==> src/rtl/ctrl_bubble_pipe.sv <==
// Control-bundle pipeline (ID/EX -> EX/MEM -> MEM/WB) with bubble insertion,
// global freeze, per-stage valid bits and a saturating bubble counter.
module ctrl_bubble_pipe #(
    parameter int EX_W  = 2,
    parameter int MEM_W = 3,
    parameter int WB_W  = 2,
    parameter int CNT_W = 16
) (
    input  logic             clk_i,
    input  logic             rst_i,
    input  logic             freeze_i,
    input  logic             stall_i,
    input  logic             flush_i,
    input  logic             valid_i,
    input  logic [EX_W-1:0]  ex_sig_i,
    input  logic [MEM_W-1:0] mem_sig_i,
    input  logic [WB_W-1:0]  wb_sig_i,
    input  logic             cnt_clr_i,
    output logic [EX_W-1:0]  idex_ex_o,
    output logic [MEM_W-1:0] idex_mem_o,
    output logic [WB_W-1:0]  idex_wb_o,
    output logic             idex_valid_o,
    output logic [MEM_W-1:0] exmem_mem_o,
    output logic [WB_W-1:0]  exmem_wb_o,
    output logic             exmem_valid_o,
    output logic [WB_W-1:0]  memwb_wb_o,
    output logic             memwb_valid_o,
    output logic [CNT_W-1:0] bubble_cnt_o
);

    // Valid semantics: a stage's valid bit is 1 only when it holds a real
    // instruction; whenever it is 0 the stage's bundles are all-zero, so a
    // consumer may act on the bundles without looking at valid.
    logic bubble;
    logic take;

    assign bubble = stall_i | flush_i;
    assign take   = valid_i & ~bubble;

    always_ff @(posedge clk_i or negedge rst_i) begin
        if (!rst_i) begin
            idex_ex_o     <= '0;
            idex_mem_o    <= '0;
            idex_wb_o     <= '0;
            idex_valid_o  <= 1'b0;
            exmem_mem_o   <= '0;
            exmem_wb_o    <= '0;
            exmem_valid_o <= 1'b0;
            memwb_wb_o    <= '0;
            memwb_valid_o <= 1'b0;
        end else if (!freeze_i) begin
            idex_ex_o     <= take ? ex_sig_i  : '0;
            idex_mem_o    <= take ? mem_sig_i : '0;
            idex_wb_o     <= take ? wb_sig_i  : '0;
            idex_valid_o  <= take;
            exmem_mem_o   <= idex_mem_o;
            exmem_wb_o    <= idex_wb_o;
            exmem_valid_o <= idex_valid_o;
            memwb_wb_o    <= exmem_wb_o;
            memwb_valid_o <= exmem_valid_o;
        end
    end

    // Clear beats both freeze and a same-edge bubble; the count never wraps.
    always_ff @(posedge clk_i or negedge rst_i) begin
        if (!rst_i) begin
            bubble_cnt_o <= '0;
        end else if (cnt_clr_i) begin
            bubble_cnt_o <= '0;
        end else if (!freeze_i && bubble && (bubble_cnt_o != {CNT_W{1'b1}})) begin
            bubble_cnt_o <= bubble_cnt_o + 1'b1;
        end
    end

endmodule

==> config.mk <==
export PLATFORM = ihp-sg13g2
export DESIGN_NAME = ctrl_bubble_pipe
export DESIGN_NICKNAME = d
export VERILOG_FILES = /design/src/rtl/ctrl_bubble_pipe.sv
export SDC_FILE = /design/constraint.sdc
export NUM_CORES = 1
export LEC_CHECK = 0
export BUFFER_PORTS_ARGS = -buffer_cell sg13g2_buf_2
export CAP_MARGIN = 20
export CORE_MARGIN = 20
export CORE_UTILIZATION = 47
export CTS_CLUSTER_SIZE = 4
export DETAILED_ROUTE_END_ITERATION = 12
export PLACE_DENSITY = 0.83
export SLEW_MARGIN = 20
export SYNTH_ARGS = -nofsm -noshare
export SYNTH_HDL_FRONTEND = slang
export SYNTH_SLANG_ARGS = --single-unit
==> constraint.sdc <==
create_clock -name clk_i -period 1.1 [get_ports clk_i]
set_clock_uncertainty 0.05 [all_clocks]
set_input_delay 0.165 -clock clk_i [delete_from_list [all_inputs] [get_ports clk_i]]
set_output_delay 0.165 -clock clk_i [all_outputs]
set_load 0.005 [all_outputs]
==> results of run 1 <==
==> layout make-up <==
type,count,share of cell area
Clock buffer,9,0.03618
Inverter,15,0.02312
Timing Repair Buffer,80,0.1879
Sequential cell,33,0.4503
Multi-Input combinational cell,91,0.2920
Clock inverter,7,0.01055
==> per-layer routing <==
| metal | vias to the layer above | global-route usage | part of all wire |
|---|---|---|---|
| Metal1 | 713 | - | - |
| Metal2 | 619 | 0.1498 | 0.52 |
| Metal3 | 45 | 0.09004 | 0.45 |
| Metal4 | 2 | 0 | 0.028 |
| Metal5 | - | 0 | 0.0021 |
==> cell usage after synthesis, types with 3 or more instances <==
master,instances
nor3_1,9
nand3_1,3
nand4_1,4
and4_1,4
and2_1,4
nand2_1,6
a22oi_1,7
nor2_1,12
mux2_1,15
dfrbpq_1,33
nor2b_1,4
buf_1,5
or2_1,3
o21ai_1,4
inv_1,14
a21oi_1,8
==> stage by stage <==
step                      total power [W]  std cells  utilization    TNS, ns  instance area (µm²)
after CTS                        0.002421        230       0.6435   -0.02925                 3527
final                            0.002410        235       0.6587   -0.02287                 3611
after detailed placement         0.001819        214       0.6127          0                 3358
after global routing             0.002477        235       0.6587    -0.3508                 3611
after global placement           0.001813        214       0.6127          0                 3358
after floorplan                  0.001742        145            -  -0.008871                 2772
==> worst register-to-register path, stage by stage (launching register included) <==
cell and delay [ns]:
dfrbpq_2 0.19, and4_1 0.19, nand4_1 0.12, buf_2 0.14
nor4_2 0.12, mux2_1 0.19
==> cell families after synthesis <==
group | count (synthesis) | synth area share
buffers and inverters | 21 | 0.04659
AO/OA/AOI/OAI | 22 | 0.08193
flip-flops | 33 | 0.5847
AND/OR/NAND/NOR | 54 | 0.1883
multiplexers | 15 | 0.09843
==> registers in the layout, indices dropped and copies added (netlist names), 2 cells and up <==
| name | count |
|---|---|
| bubble_cnt_o | 16 |
| exmem_mem_o | 3 |
| exmem_wb_o | 2 |
| idex_ex_o | 2 |
| idex_mem_o | 3 |
| idex_wb_o | 2 |
| memwb_wb_o | 2 |
==> worst paths after layout <==
| check | start | end | cells after the start |
|---|---|---|---|
| max | bubble_cnt_o[4]$_DFFE_PN0P_ | bubble_cnt_o[8]$_DFFE_PN0P_ | 5 |
| min | cnt_clr_i | bubble_cnt_o[9]$_DFFE_PN0P_ | 2 |
| max reg2reg | bubble_cnt_o[4]$_DFFE_PN0P_ | bubble_cnt_o[8]$_DFFE_PN0P_ | 5 |
| min reg2reg | exmem_mem_o[1]$_DFFE_PN0N_ | exmem_mem_o[1]$_DFFE_PN0N_ | 1 |
| max in group asynchronous | rst_i | bubble_cnt_o[6]$_DFFE_PN0P_ | 2 |
| min in group asynchronous | rst_i | memwb_wb_o[1]$_DFFE_PN0N_ | 1 |
==> power breakdown <==
part	total, W	switching [W]	internal [W]
Clock	0.000610	0.000292	0.000318
Combinational	0.000120	0.0000627	0.0000577
Sequential	0.00168	0.0000131	0.00167
Total	0.00241	0.000367	0.00204
==> what timing repair did <==
action                     4_1_cts  5_1_grt
setup endpoints to repair        6       14
setup buffers                    0        5
pin swaps                        3       15
hold buffers                     0        0
cloned                           0        0
resized for setup                0       13
==> run_results.csv, run 1 <==
group,metric,value,unit
clock_network,clkLatencyLatePin,0.22,ns
synthesis,yosysSeqAreaShare,0.5847,
place,io_buffer_count,46,
setup_path,crit_required,1.16,ns
clock_network,cts-root-buf,"buf_4",
synthesis,synthTopCellsByArea,"dfrbpq_1 (58%), mux2_1 (9.8%), nor2_1 (3.1%)",
sta,worst_pin_slew,0.2226,ns
global_routing,grt_max_degree,9,
sta,slew_violations,0,
setup_path,slowest_delay,0.19,ns
power_and_ir_drop,p_per_area,667.3,nW/µm²
synthesis,ys_ff_latch,33,
outcome,status,"finished, violations left",
drt,drt-total-wl,5739,µm
clock_network,clk_pin_slew_worst_paths,0.04,ns
setup_path,crit_fanout,6,
layout,area_delta_synth_final,30.58,%
drt,drt_iter0_drc,99,
layout,drive_above_1_share,0.3319,
drt,vias,1379,
setup_path,cp_num_buf_inv,1,
run,cap_violations,0,
sta,max_freq,898.3,MHz
min_path,hp-class,"in -> reg",
place,gp_congestion,0.5309,
setup_path,r2r_slack,-0.01,ns
sta,rsz0062_at_grt,"yes",
setup_path,worstSetupPathType,"reg -> reg",
synthesis,syn_area,2765,µm²
floorplan,io_pins,47,
layout,n_fill_cell,265,
setup_path,start_kind,"flip-flop",
drt,dr_wl_metal3,2563,µm
place,pre_cts_slack,0.00002148,ns
sta,final_hold_viol_count,0,
sta,setup_viol,3,
power_and_ir_drop,leakage,139.0,nW
power_and_ir_drop,ir_worst_vdd,3.431,mV
setup_path,path_cells,"and4_1 -> nand4_1 -> buf_2 -> nor4_2 -> mux2_1",
layout,n_antenna_cell,0,
floorplan,die_area,13620,µm²
clock_network,numClockSinks,33,
drt,drc,0,
drt,ant_nets,0,
global_routing,grt_overflow,0,
floorplan,die_y,116.7,µm
floorplan,tap_cells,0,
layout,fin_nets,244,
sta,worst_slack,-0.01323,ns
synthesis,synthesis.nets,159,
floorplan,floorplan.rows,19,
synthesis,ys_warn_count,1,
sta,drv_fanout,0,
floorplan,initial_core_util,0.5045,
layout,final_cell_mix,"buf_2 (54), dfrbpq_1 (28), buf_1 (26), inv_1 (21), mux2_1 (15)",
global_routing,grt_pass1_vias,1372,
synthesis,yosysUniqueCellTypes,23,
synthesis,syn_inst,145,
sta,min_period_over_period,1.012,
clock_network,htreeDepth,3,
floorplan,die_w,116.7,µm
synthesis,ys.flop_type,"dfrbpq_1",
global_routing,antenna_found_initial,0,
floorplan,core,5481,µm²
synthesis,synth_top_area_share,0.5847,
sta,maxSlewHeadroom,0.9112,
drt,dr.pass1.iters,4,
sta,timing.hold.ws,0.06807,ns
setup_path,end_kind,"flip-flop",
clock_network,cts.path.max_buffers,2,
setup_path,crit_family,"simple AND/OR/NAND/NOR gates",
outcome,violations,"negative setup slack",
global_routing,grt_usage,0.05803,
drt,metal2Wirelength,3000,µm
layout,multi_input_area,1054,µm²
sta,period_needed,1.113,ns
drt,route.metal4.wl,162,µm
drt,avgViaCountPerCell,5.868,
layout,seq_area,1626,µm²
setup_path,slowest_stage,"dfrbpq_2",
synthesis,yosysTopAreaCell,"dfrbpq_1",
synthesis,synth.avg_cell_area,19.07,µm²
clock_network,cts_buffers,9,
layout,layout_commonest_cell,"buf_2",
global_routing,grt_pass1_wl,8668,µm
place,dp_hpwl,4675,µm
clock_network,cts_tree,"done",
drt,wl_per_cell,24.42,µm
setup_path,cp.arrival,1.17,ns
Note: power is estimated with default switching activity, not from simulation.
==> inputs of run 2 (changes only) <==
Settings changed: CORE_MARGIN 20 to 22, MAX_ROUTING_LAYER set to Metal4, RECOVER_POWER set to 100.
==> run 2 against run 1 <==
Compared with the run above: count of clock-buffer cells in the layout unchanged; register-to-register slack about the same; first-iteration DRC count decreased by 22%; power decreased by 0.47%; cell count decreased by 2.1%; core utilization decreased by 4.8 points; the flow still finishes with violations (negative setup slack).
==> run_results.csv, run 2 (synthesis gave the netlist of run 1 again) <==
group,metric,value,unit
outcome,status,"finished, violations left",
outcome,violations,"negative setup slack",
min_path,hp-class,"in -> reg",
sta,timing.hold.ws,0.07407,ns
drt,drt-total-wl,5761,µm
setup_path,r2r_end,"bubble_cnt_o[12]$_DFFE_PN0P_",
setup_path,path_cells,"and4_1 -> and4_2 -> and4_1 -> mux2_1",
layout,reg.largest.list,"bubble_cnt_o (16), exmem_mem_o (3), idex_mem_o (3)",
setup_path,worstSetupPathType,"reg -> reg",
global_routing,grt_usage,0.07908,
sta,period_needed,1.104,ns
power_and_ir_drop,internal_power,0.002034,W
place,dpl_cell_area,3342,µm²
sta,setup_viol,1,
sta,worst_slack,-0.003940,ns
clock_network,cts_buffers,9,
drt,avgViaCountPerCell,5.757,
setup_path,crit_family,"simple AND/OR/NAND/NOR gates",
sta,drv_fanout,0,
layout,max_flop_register,"bubble_cnt_o",
power_and_ir_drop,combPwrFrac,0.047,
clock_network,hold_buffers,0,
layout,drive_above_1_share,0.2043,
setup_path,slowest_stage,"and4_2",
sta,final_hold_viol_count,0,
floorplan,tap_cells,0,
drt,wl_per_cell,25.05,µm
layout,final_area,3524,µm²
sta,worst_pin_slew,0.2582,ns
drt,drt_iter0_drc,77,
setup_path,crit_required,1.16,ns
power_and_ir_drop,p_seq_frac,0.700,
power_and_ir_drop,swShare,0.1517,
global_routing,grt_overflow,0,
place,io_buffer_count,46,
floorplan,die_area,14570,µm²
global_routing,grt_max_degree,9,
setup_path,r2r_slack,-0.004,ns
clock_network,cts.path.max_buffers,2,
layout,area_delta_synth_final,27.43,%
run,cap_violations,0,
setup_path,crit_fanout,5,
setup_path,critical_path_depth,4,
global_routing,antenna_found_initial,0,
floorplan,core,5770,µm²
setup_path,path_common_cell,"and4_1",
layout,fin_nets,239,
floorplan,die_w,120.7,µm
setup_path,cp.arrival,1.16,ns
layout,largest_register_ffs,16,
sta,rsz0062_at_grt,"yes",
clock_network,clk_pin_slew_worst_paths,0.04,ns
drt,ant_nets,0,
setup_path,crit_path_end,"bubble_cnt_o[12]$_DFFE_PN0P_",
power_and_ir_drop,p_per_area,680.6,nW/µm²
setup_path,rr_startpoint,"bubble_cnt_o[3]$_DFFE_PN0P_",
floorplan,die_y,120.7,µm
sta,maxSlewHeadroom,0.8970,
floorplan,io_pins,47,
place,dp_hpwl,4515,µm
global_routing,grt_pass1_vias,1370,
power_and_ir_drop,ir_worst_vdd,2.680,mV
layout,layout_commonest_cell,"buf_1",
floorplan,floorplan.rows,20,
setup_path,start_kind,"flip-flop",
drt,vias,1324,
clock_network,htreeDepth,3,
clock_network,cts_tree,"done",
setup_path,slowest_delay,0.23,ns
floorplan,initial_core_util,0.4792,
layout,n_antenna_cell,0,
sta,min_period_over_period,1.004,
power_and_ir_drop,p_clk_frac,0.253,
drt,dr.pass1.iters,4,
power_and_ir_drop,power.switching,0.0003638,W
setup_path,ff2ff_path_depth,4,
setup_path,cp_num_buf_inv,0,
power_and_ir_drop,leakage,152.7,nW
clock_network,cts-root-buf,"buf_4",
drt,drc,0,
clock_network,numClockSinks,33,
place,gp_congestion,0.7038,
clock_network,clkLatencyLatePin,0.22,ns
setup_path,end_kind,"flip-flop",
sta,slew_violations,0,
global_routing,grt_pass1_wl,8755,µm
setup_path,startpoint,"bubble_cnt_o[3]$_DFFE_PN0P_",
layout,final_cell_mix,"buf_1 (50), dfrbpq_1 (28), buf_2 (24), inv_1 (21), mux2_1 (15)",
sta,max_freq,905.8,MHz
[run 2: cell types whose count changed in the layout (fill, tap and decap cells not counted), sizes merged]
cell	before	now
buf	89	84
[run 2: worst reg2reg max path, delay by kind of cell, from the launching register on]
family | cells | stage delay [ns]
flip-flops | 1 | 0.19
multiplexers | 1 | 0.16
AND/OR/NAND/NOR | 3 | 0.59
[run 2: worst min-delay path by stage]
| stage | from | end | slack [ns] | cells past startpoint |
|---|---|---|---|---|
| 6_report | mem_sig_i[0] | idex_mem_o[0]$_DFFE_PN0N_ | 0.07 | 3 |
| 3_5_place_dp | bubble_cnt_o[9]$_DFFE_PN0P_ | bubble_cnt_o[9]$_DFFE_PN0P_ | 0.25 | 2 |
| 5_1_grt | mem_sig_i[0] | idex_mem_o[0]$_DFFE_PN0N_ | 0.05 | 3 |
| 2_1_floorplan | rst_i | bubble_cnt_o[10]$_DFFE_PN0P_ | 0.21 | 0 |
| 4_1_cts | wb_sig_i[0] | idex_wb_o[0]$_DFFE_PN0N_ | 0.06 | 3 |
| 3_3_place_gp | bubble_cnt_o[9]$_DFFE_PN0P_ | bubble_cnt_o[9]$_DFFE_PN0P_ | 0.25 | 2 |
[run 2: routing by layer]
layer	wire, µm	up-vias	global-route usage
Metal3	2779	24	0.09332
Metal2	2851	603	0.1391
Metal4	130	0	0
Metal1	-	697	-
Metal5	0	-	-
[run 2: repair_timing]
action                     in CTS  in global routing
setup buffers                   0                  2
gates resized for setup         5                  4
setup endpoints to repair       5                 12
pin swaps                       1                 10
[run 2: per-stage QoR]
| step | util | setup slack [ns] | setup TNS [ns] | instances | power [W] |
|---|---|---|---|---|---|
| floorplan | - | -0.008871 | -0.008871 | 145 | 0.001742 |
| global placement | 0.5792 | -0.01163 | -0.01163 | 212 | 0.001814 |
| detailed placement | 0.5792 | -0.01316 | -0.01906 | 212 | 0.001818 |
| CTS | 0.6113 | -0.01040 | -0.01040 | 228 | 0.002427 |
| global route | 0.6107 | -0.07614 | -0.3895 | 230 | 0.002487 |
| finish | 0.6107 | -0.003940 | -0.003940 | 230 | 0.002398 |
[run 2: layout make-up]
cell class                 instances  area, µm²
clock buffer                       9      130.6
timing repair buffer              75      595.1
fill                             329       2246
inverter                          15      83.46
clock inverter                     7      38.10
multi-input combinational         91       1051
sequential                        33       1626
[run 2: power by group through the flow]
stage	registers, W	clock network (W)	logic [W]
after floorplan	0.00170	0	0.0000429
after global placement	0.00170	0	0.000118
after detailed placement	0.00170	0	0.000120
after CTS	0.00168	0.000628	0.000121
after global routing	0.00168	0.000684	0.000125
final	0.00168	0.000607	0.000114
==> inputs of run 3 (changes only) <==
Settings changed: HOLD_SLACK_MARGIN set to 0.1.
==> run 3 against run 2 <==
Compared with the run above: the flow still finishes with violations (negative setup slack); power rose by 0.86%; non-clock buffer count rose by 8; hold slack gained 0.12 ns; routed wire length increased by 1.6%; largest cell class unchanged; largest power group unchanged.
==> run_results.csv, run 3 (synthesis gave the netlist of run 1 again) <==
group,metric,value,unit
global_routing,metal2_usage,0.1421,
sta,setup_viol,1,
setup_path,crit_required,1.16,ns
setup_path,end_kind,"flip-flop",
sta,rsz0062_at_grt,"yes",
power_and_ir_drop,p_per_area,661.9,nW/µm²
place,gp_congestion,0.7038,
setup_path,worstSetupPathType,"reg -> reg",
floorplan,core,5770,µm²
place,placedCellCount,212,
global_routing,grt_pass1_wl,8942,µm
layout,stdcell_count,238,
place,dp_hpwl,4515,µm
drt,avgViaCountPerCell,5.668,
floorplan,floorplan.rows,20,
sta,final_hold_viol_count,0,
global_routing,grt_overflow,0,
drt,dr.pass1.iters,4,
global_routing,grt_max_degree,9,
global_routing,antenna_found_initial,0,
drt,vias,1349,
floorplan,die_y,120.7,µm
global_routing,grt_usage,0.08028,
layout,drive_above_1_share,0.1975,
layout,n_antenna_cell,0,
sta,maxSlewHeadroom,0.8998,
outcome,violations,"negative setup slack",
floorplan,initial_core_util,0.4792,
place,pre_cts_slack,-0.01316,ns
clock_network,htreeDepth,3,
layout,fin_nets,247,
floorplan,die_area,14570,µm²
setup_path,cp_num_buf_inv,0,
drt,drt_iter0_drc,70,
drt,drt-total-wl,5855,µm
clock_network,numClockSinks,33,
floorplan,io_pins,47,
setup_path,start_kind,"flip-flop",
clock_network,cts_tree,"done",
floorplan,die_w,120.7,µm
setup_path,r2r_end,"bubble_cnt_o[12]$_DFFE_PN0P_",
sta,worst_pin_slew,0.2513,ns
global_routing,grt.busiest_layer,"Metal2",
setup_path,slowest_stage,"and4_2",
setup_path,crit_family,"simple AND/OR/NAND/NOR gates",
setup_path,path_cells,"and4_1 -> and4_2 -> and4_1 -> mux2_1",
setup_path,slowest_delay,0.23,ns
clock_network,clkLatencyLatePin,0.22,ns
clock_network,cts.path.max_buffers,2,
layout,largest_register_ffs,16,
setup_path,cp.arrival,1.16,ns
global_routing,use_metal4,0,
sta,drv_fanout,0,
outcome,status,"finished, violations left",
layout,reg.largest.list,"bubble_cnt_o (16), exmem_mem_o (3), idex_mem_o (3)",
sta,worst_slack,-0.00003586,ns
drt,ant_nets,0,
sta,slew_violations,0,
setup_path,r2r_slack,-0.00004,ns
sta,max_freq,909.1,MHz
min_path,hp-class,"in -> async",
setup_path,path_common_cell,"and4_1",
layout,max_flop_register,"bubble_cnt_o",
setup_path,rr_startpoint,"bubble_cnt_o[3]$_DFFE_PN0P_",
place,io_buffer_count,46,
power_and_ir_drop,leakage,148.0,nW
drt,wl_per_cell,24.60,µm
global_routing,grt_use_metal3,0.09407,
sta,setup-tns-final,-0.00003586,ns
floorplan,tap_cells,0,
clock_network,cts-root-buf,"buf_4",
power_and_ir_drop,ir_worst_vdd,2.730,mV
drt,drc,0,
layout,final_cell_mix,"buf_1 (50), dfrbpq_1 (28), buf_2 (24), inv_1 (21), mux2_1 (15)",
sta,period_needed,1.100,ns
clock_network,clk_pin_slew_worst_paths,0.04,ns
setup_path,crit_fanout,5,
layout,layout_commonest_cell,"buf_1",
sta,min_period_over_period,1.000,
setup_path,ff2ff_path_depth,4,
layout,final_util,0.6333,
global_routing,grt_pass1_vias,1422,
clock_network,cts_buffers,9,
run,cap_violations,0,
layout,area_delta_synth_final,32.15,%
-- run 3: stage by stage --
step | hold slack [ns] | cell area, µm² | power [W]
2_1_floorplan | 0.2120 | 2772 | 0.001742
3_3_place_gp | 0.2490 | 3342 | 0.001814
3_5_place_dp | 0.2549 | 3342 | 0.001818
4_1_cts | 0.1203 | 3658 | 0.002444
5_1_grt | 0.1986 | 3654 | 0.002504
6_report | 0.1900 | 3654 | 0.002419
-- run 3: worst max-delay path by stage --
stage,startpoint,end,slack (ns),cells after the start
after floorplan,bubble_cnt_o[4]$_DFFE_PN0P_,bubble_cnt_o[7]$_DFFE_PN0P_,-0.009,4
after detailed placement,bubble_cnt_o[4]$_DFFE_PN0P_,bubble_cnt_o[15]$_DFFE_PN0P_,-0.01,5
after global placement,bubble_cnt_o[1]$_DFFE_PN0P_,bubble_cnt_o[7]$_DFFE_PN0P_,-0.01,5
final,bubble_cnt_o[3]$_DFFE_PN0P_,bubble_cnt_o[12]$_DFFE_PN0P_,-0.00004,4
after CTS,bubble_cnt_o[8]$_DFFE_PN0P_,bubble_cnt_o[5]$_DFFE_PN0P_,-0.01,5
after global routing,bubble_cnt_o[3]$_DFFE_PN0P_,bubble_cnt_o[8]$_DFFE_PN0P_,-0.08,5
-- run 3: layout make-up --
| type | instances | area [µm²] |
|---|---|---|
| timing repair buffer | 83 | 725.8 |
| clock inverter | 7 | 38.10 |
| inverter | 15 | 83.46 |
| fill | 316 | 2116 |
| multi-input combinational | 91 | 1051 |
| clock buffer | 9 | 130.6 |
| sequential | 33 | 1626 |
-- run 3: per-layer routing --
layer / wire (µm) / up-vias / share of wire
Metal1: - / 713 / -
Metal3: 2794 / 21 / 0.48
Metal5: 0 / - / 0
Metal4: 102 / 0 / 0.017
Metal2: 2958 / 615 / 0.51
-- run 3: where the power goes --
group	switching, W	internal (W)	total, W
clock network	0.000292	0.000318	0.000610
logic	0.0000660	0.0000652	0.000131
registers	0.0000117	0.00167	0.00168
-- run 3: timing repair --
| item | in CTS | in global routing |
|---|---|---|
| resized for setup | 5 | 4 |
| hold buffers | 8 | 0 |
| pin swaps | 1 | 10 |
| setup buffers | 0 | 2 |
| endpoints found under the hold margin | 9 | 0 |
| setup endpoints to repair | 5 | 12 |
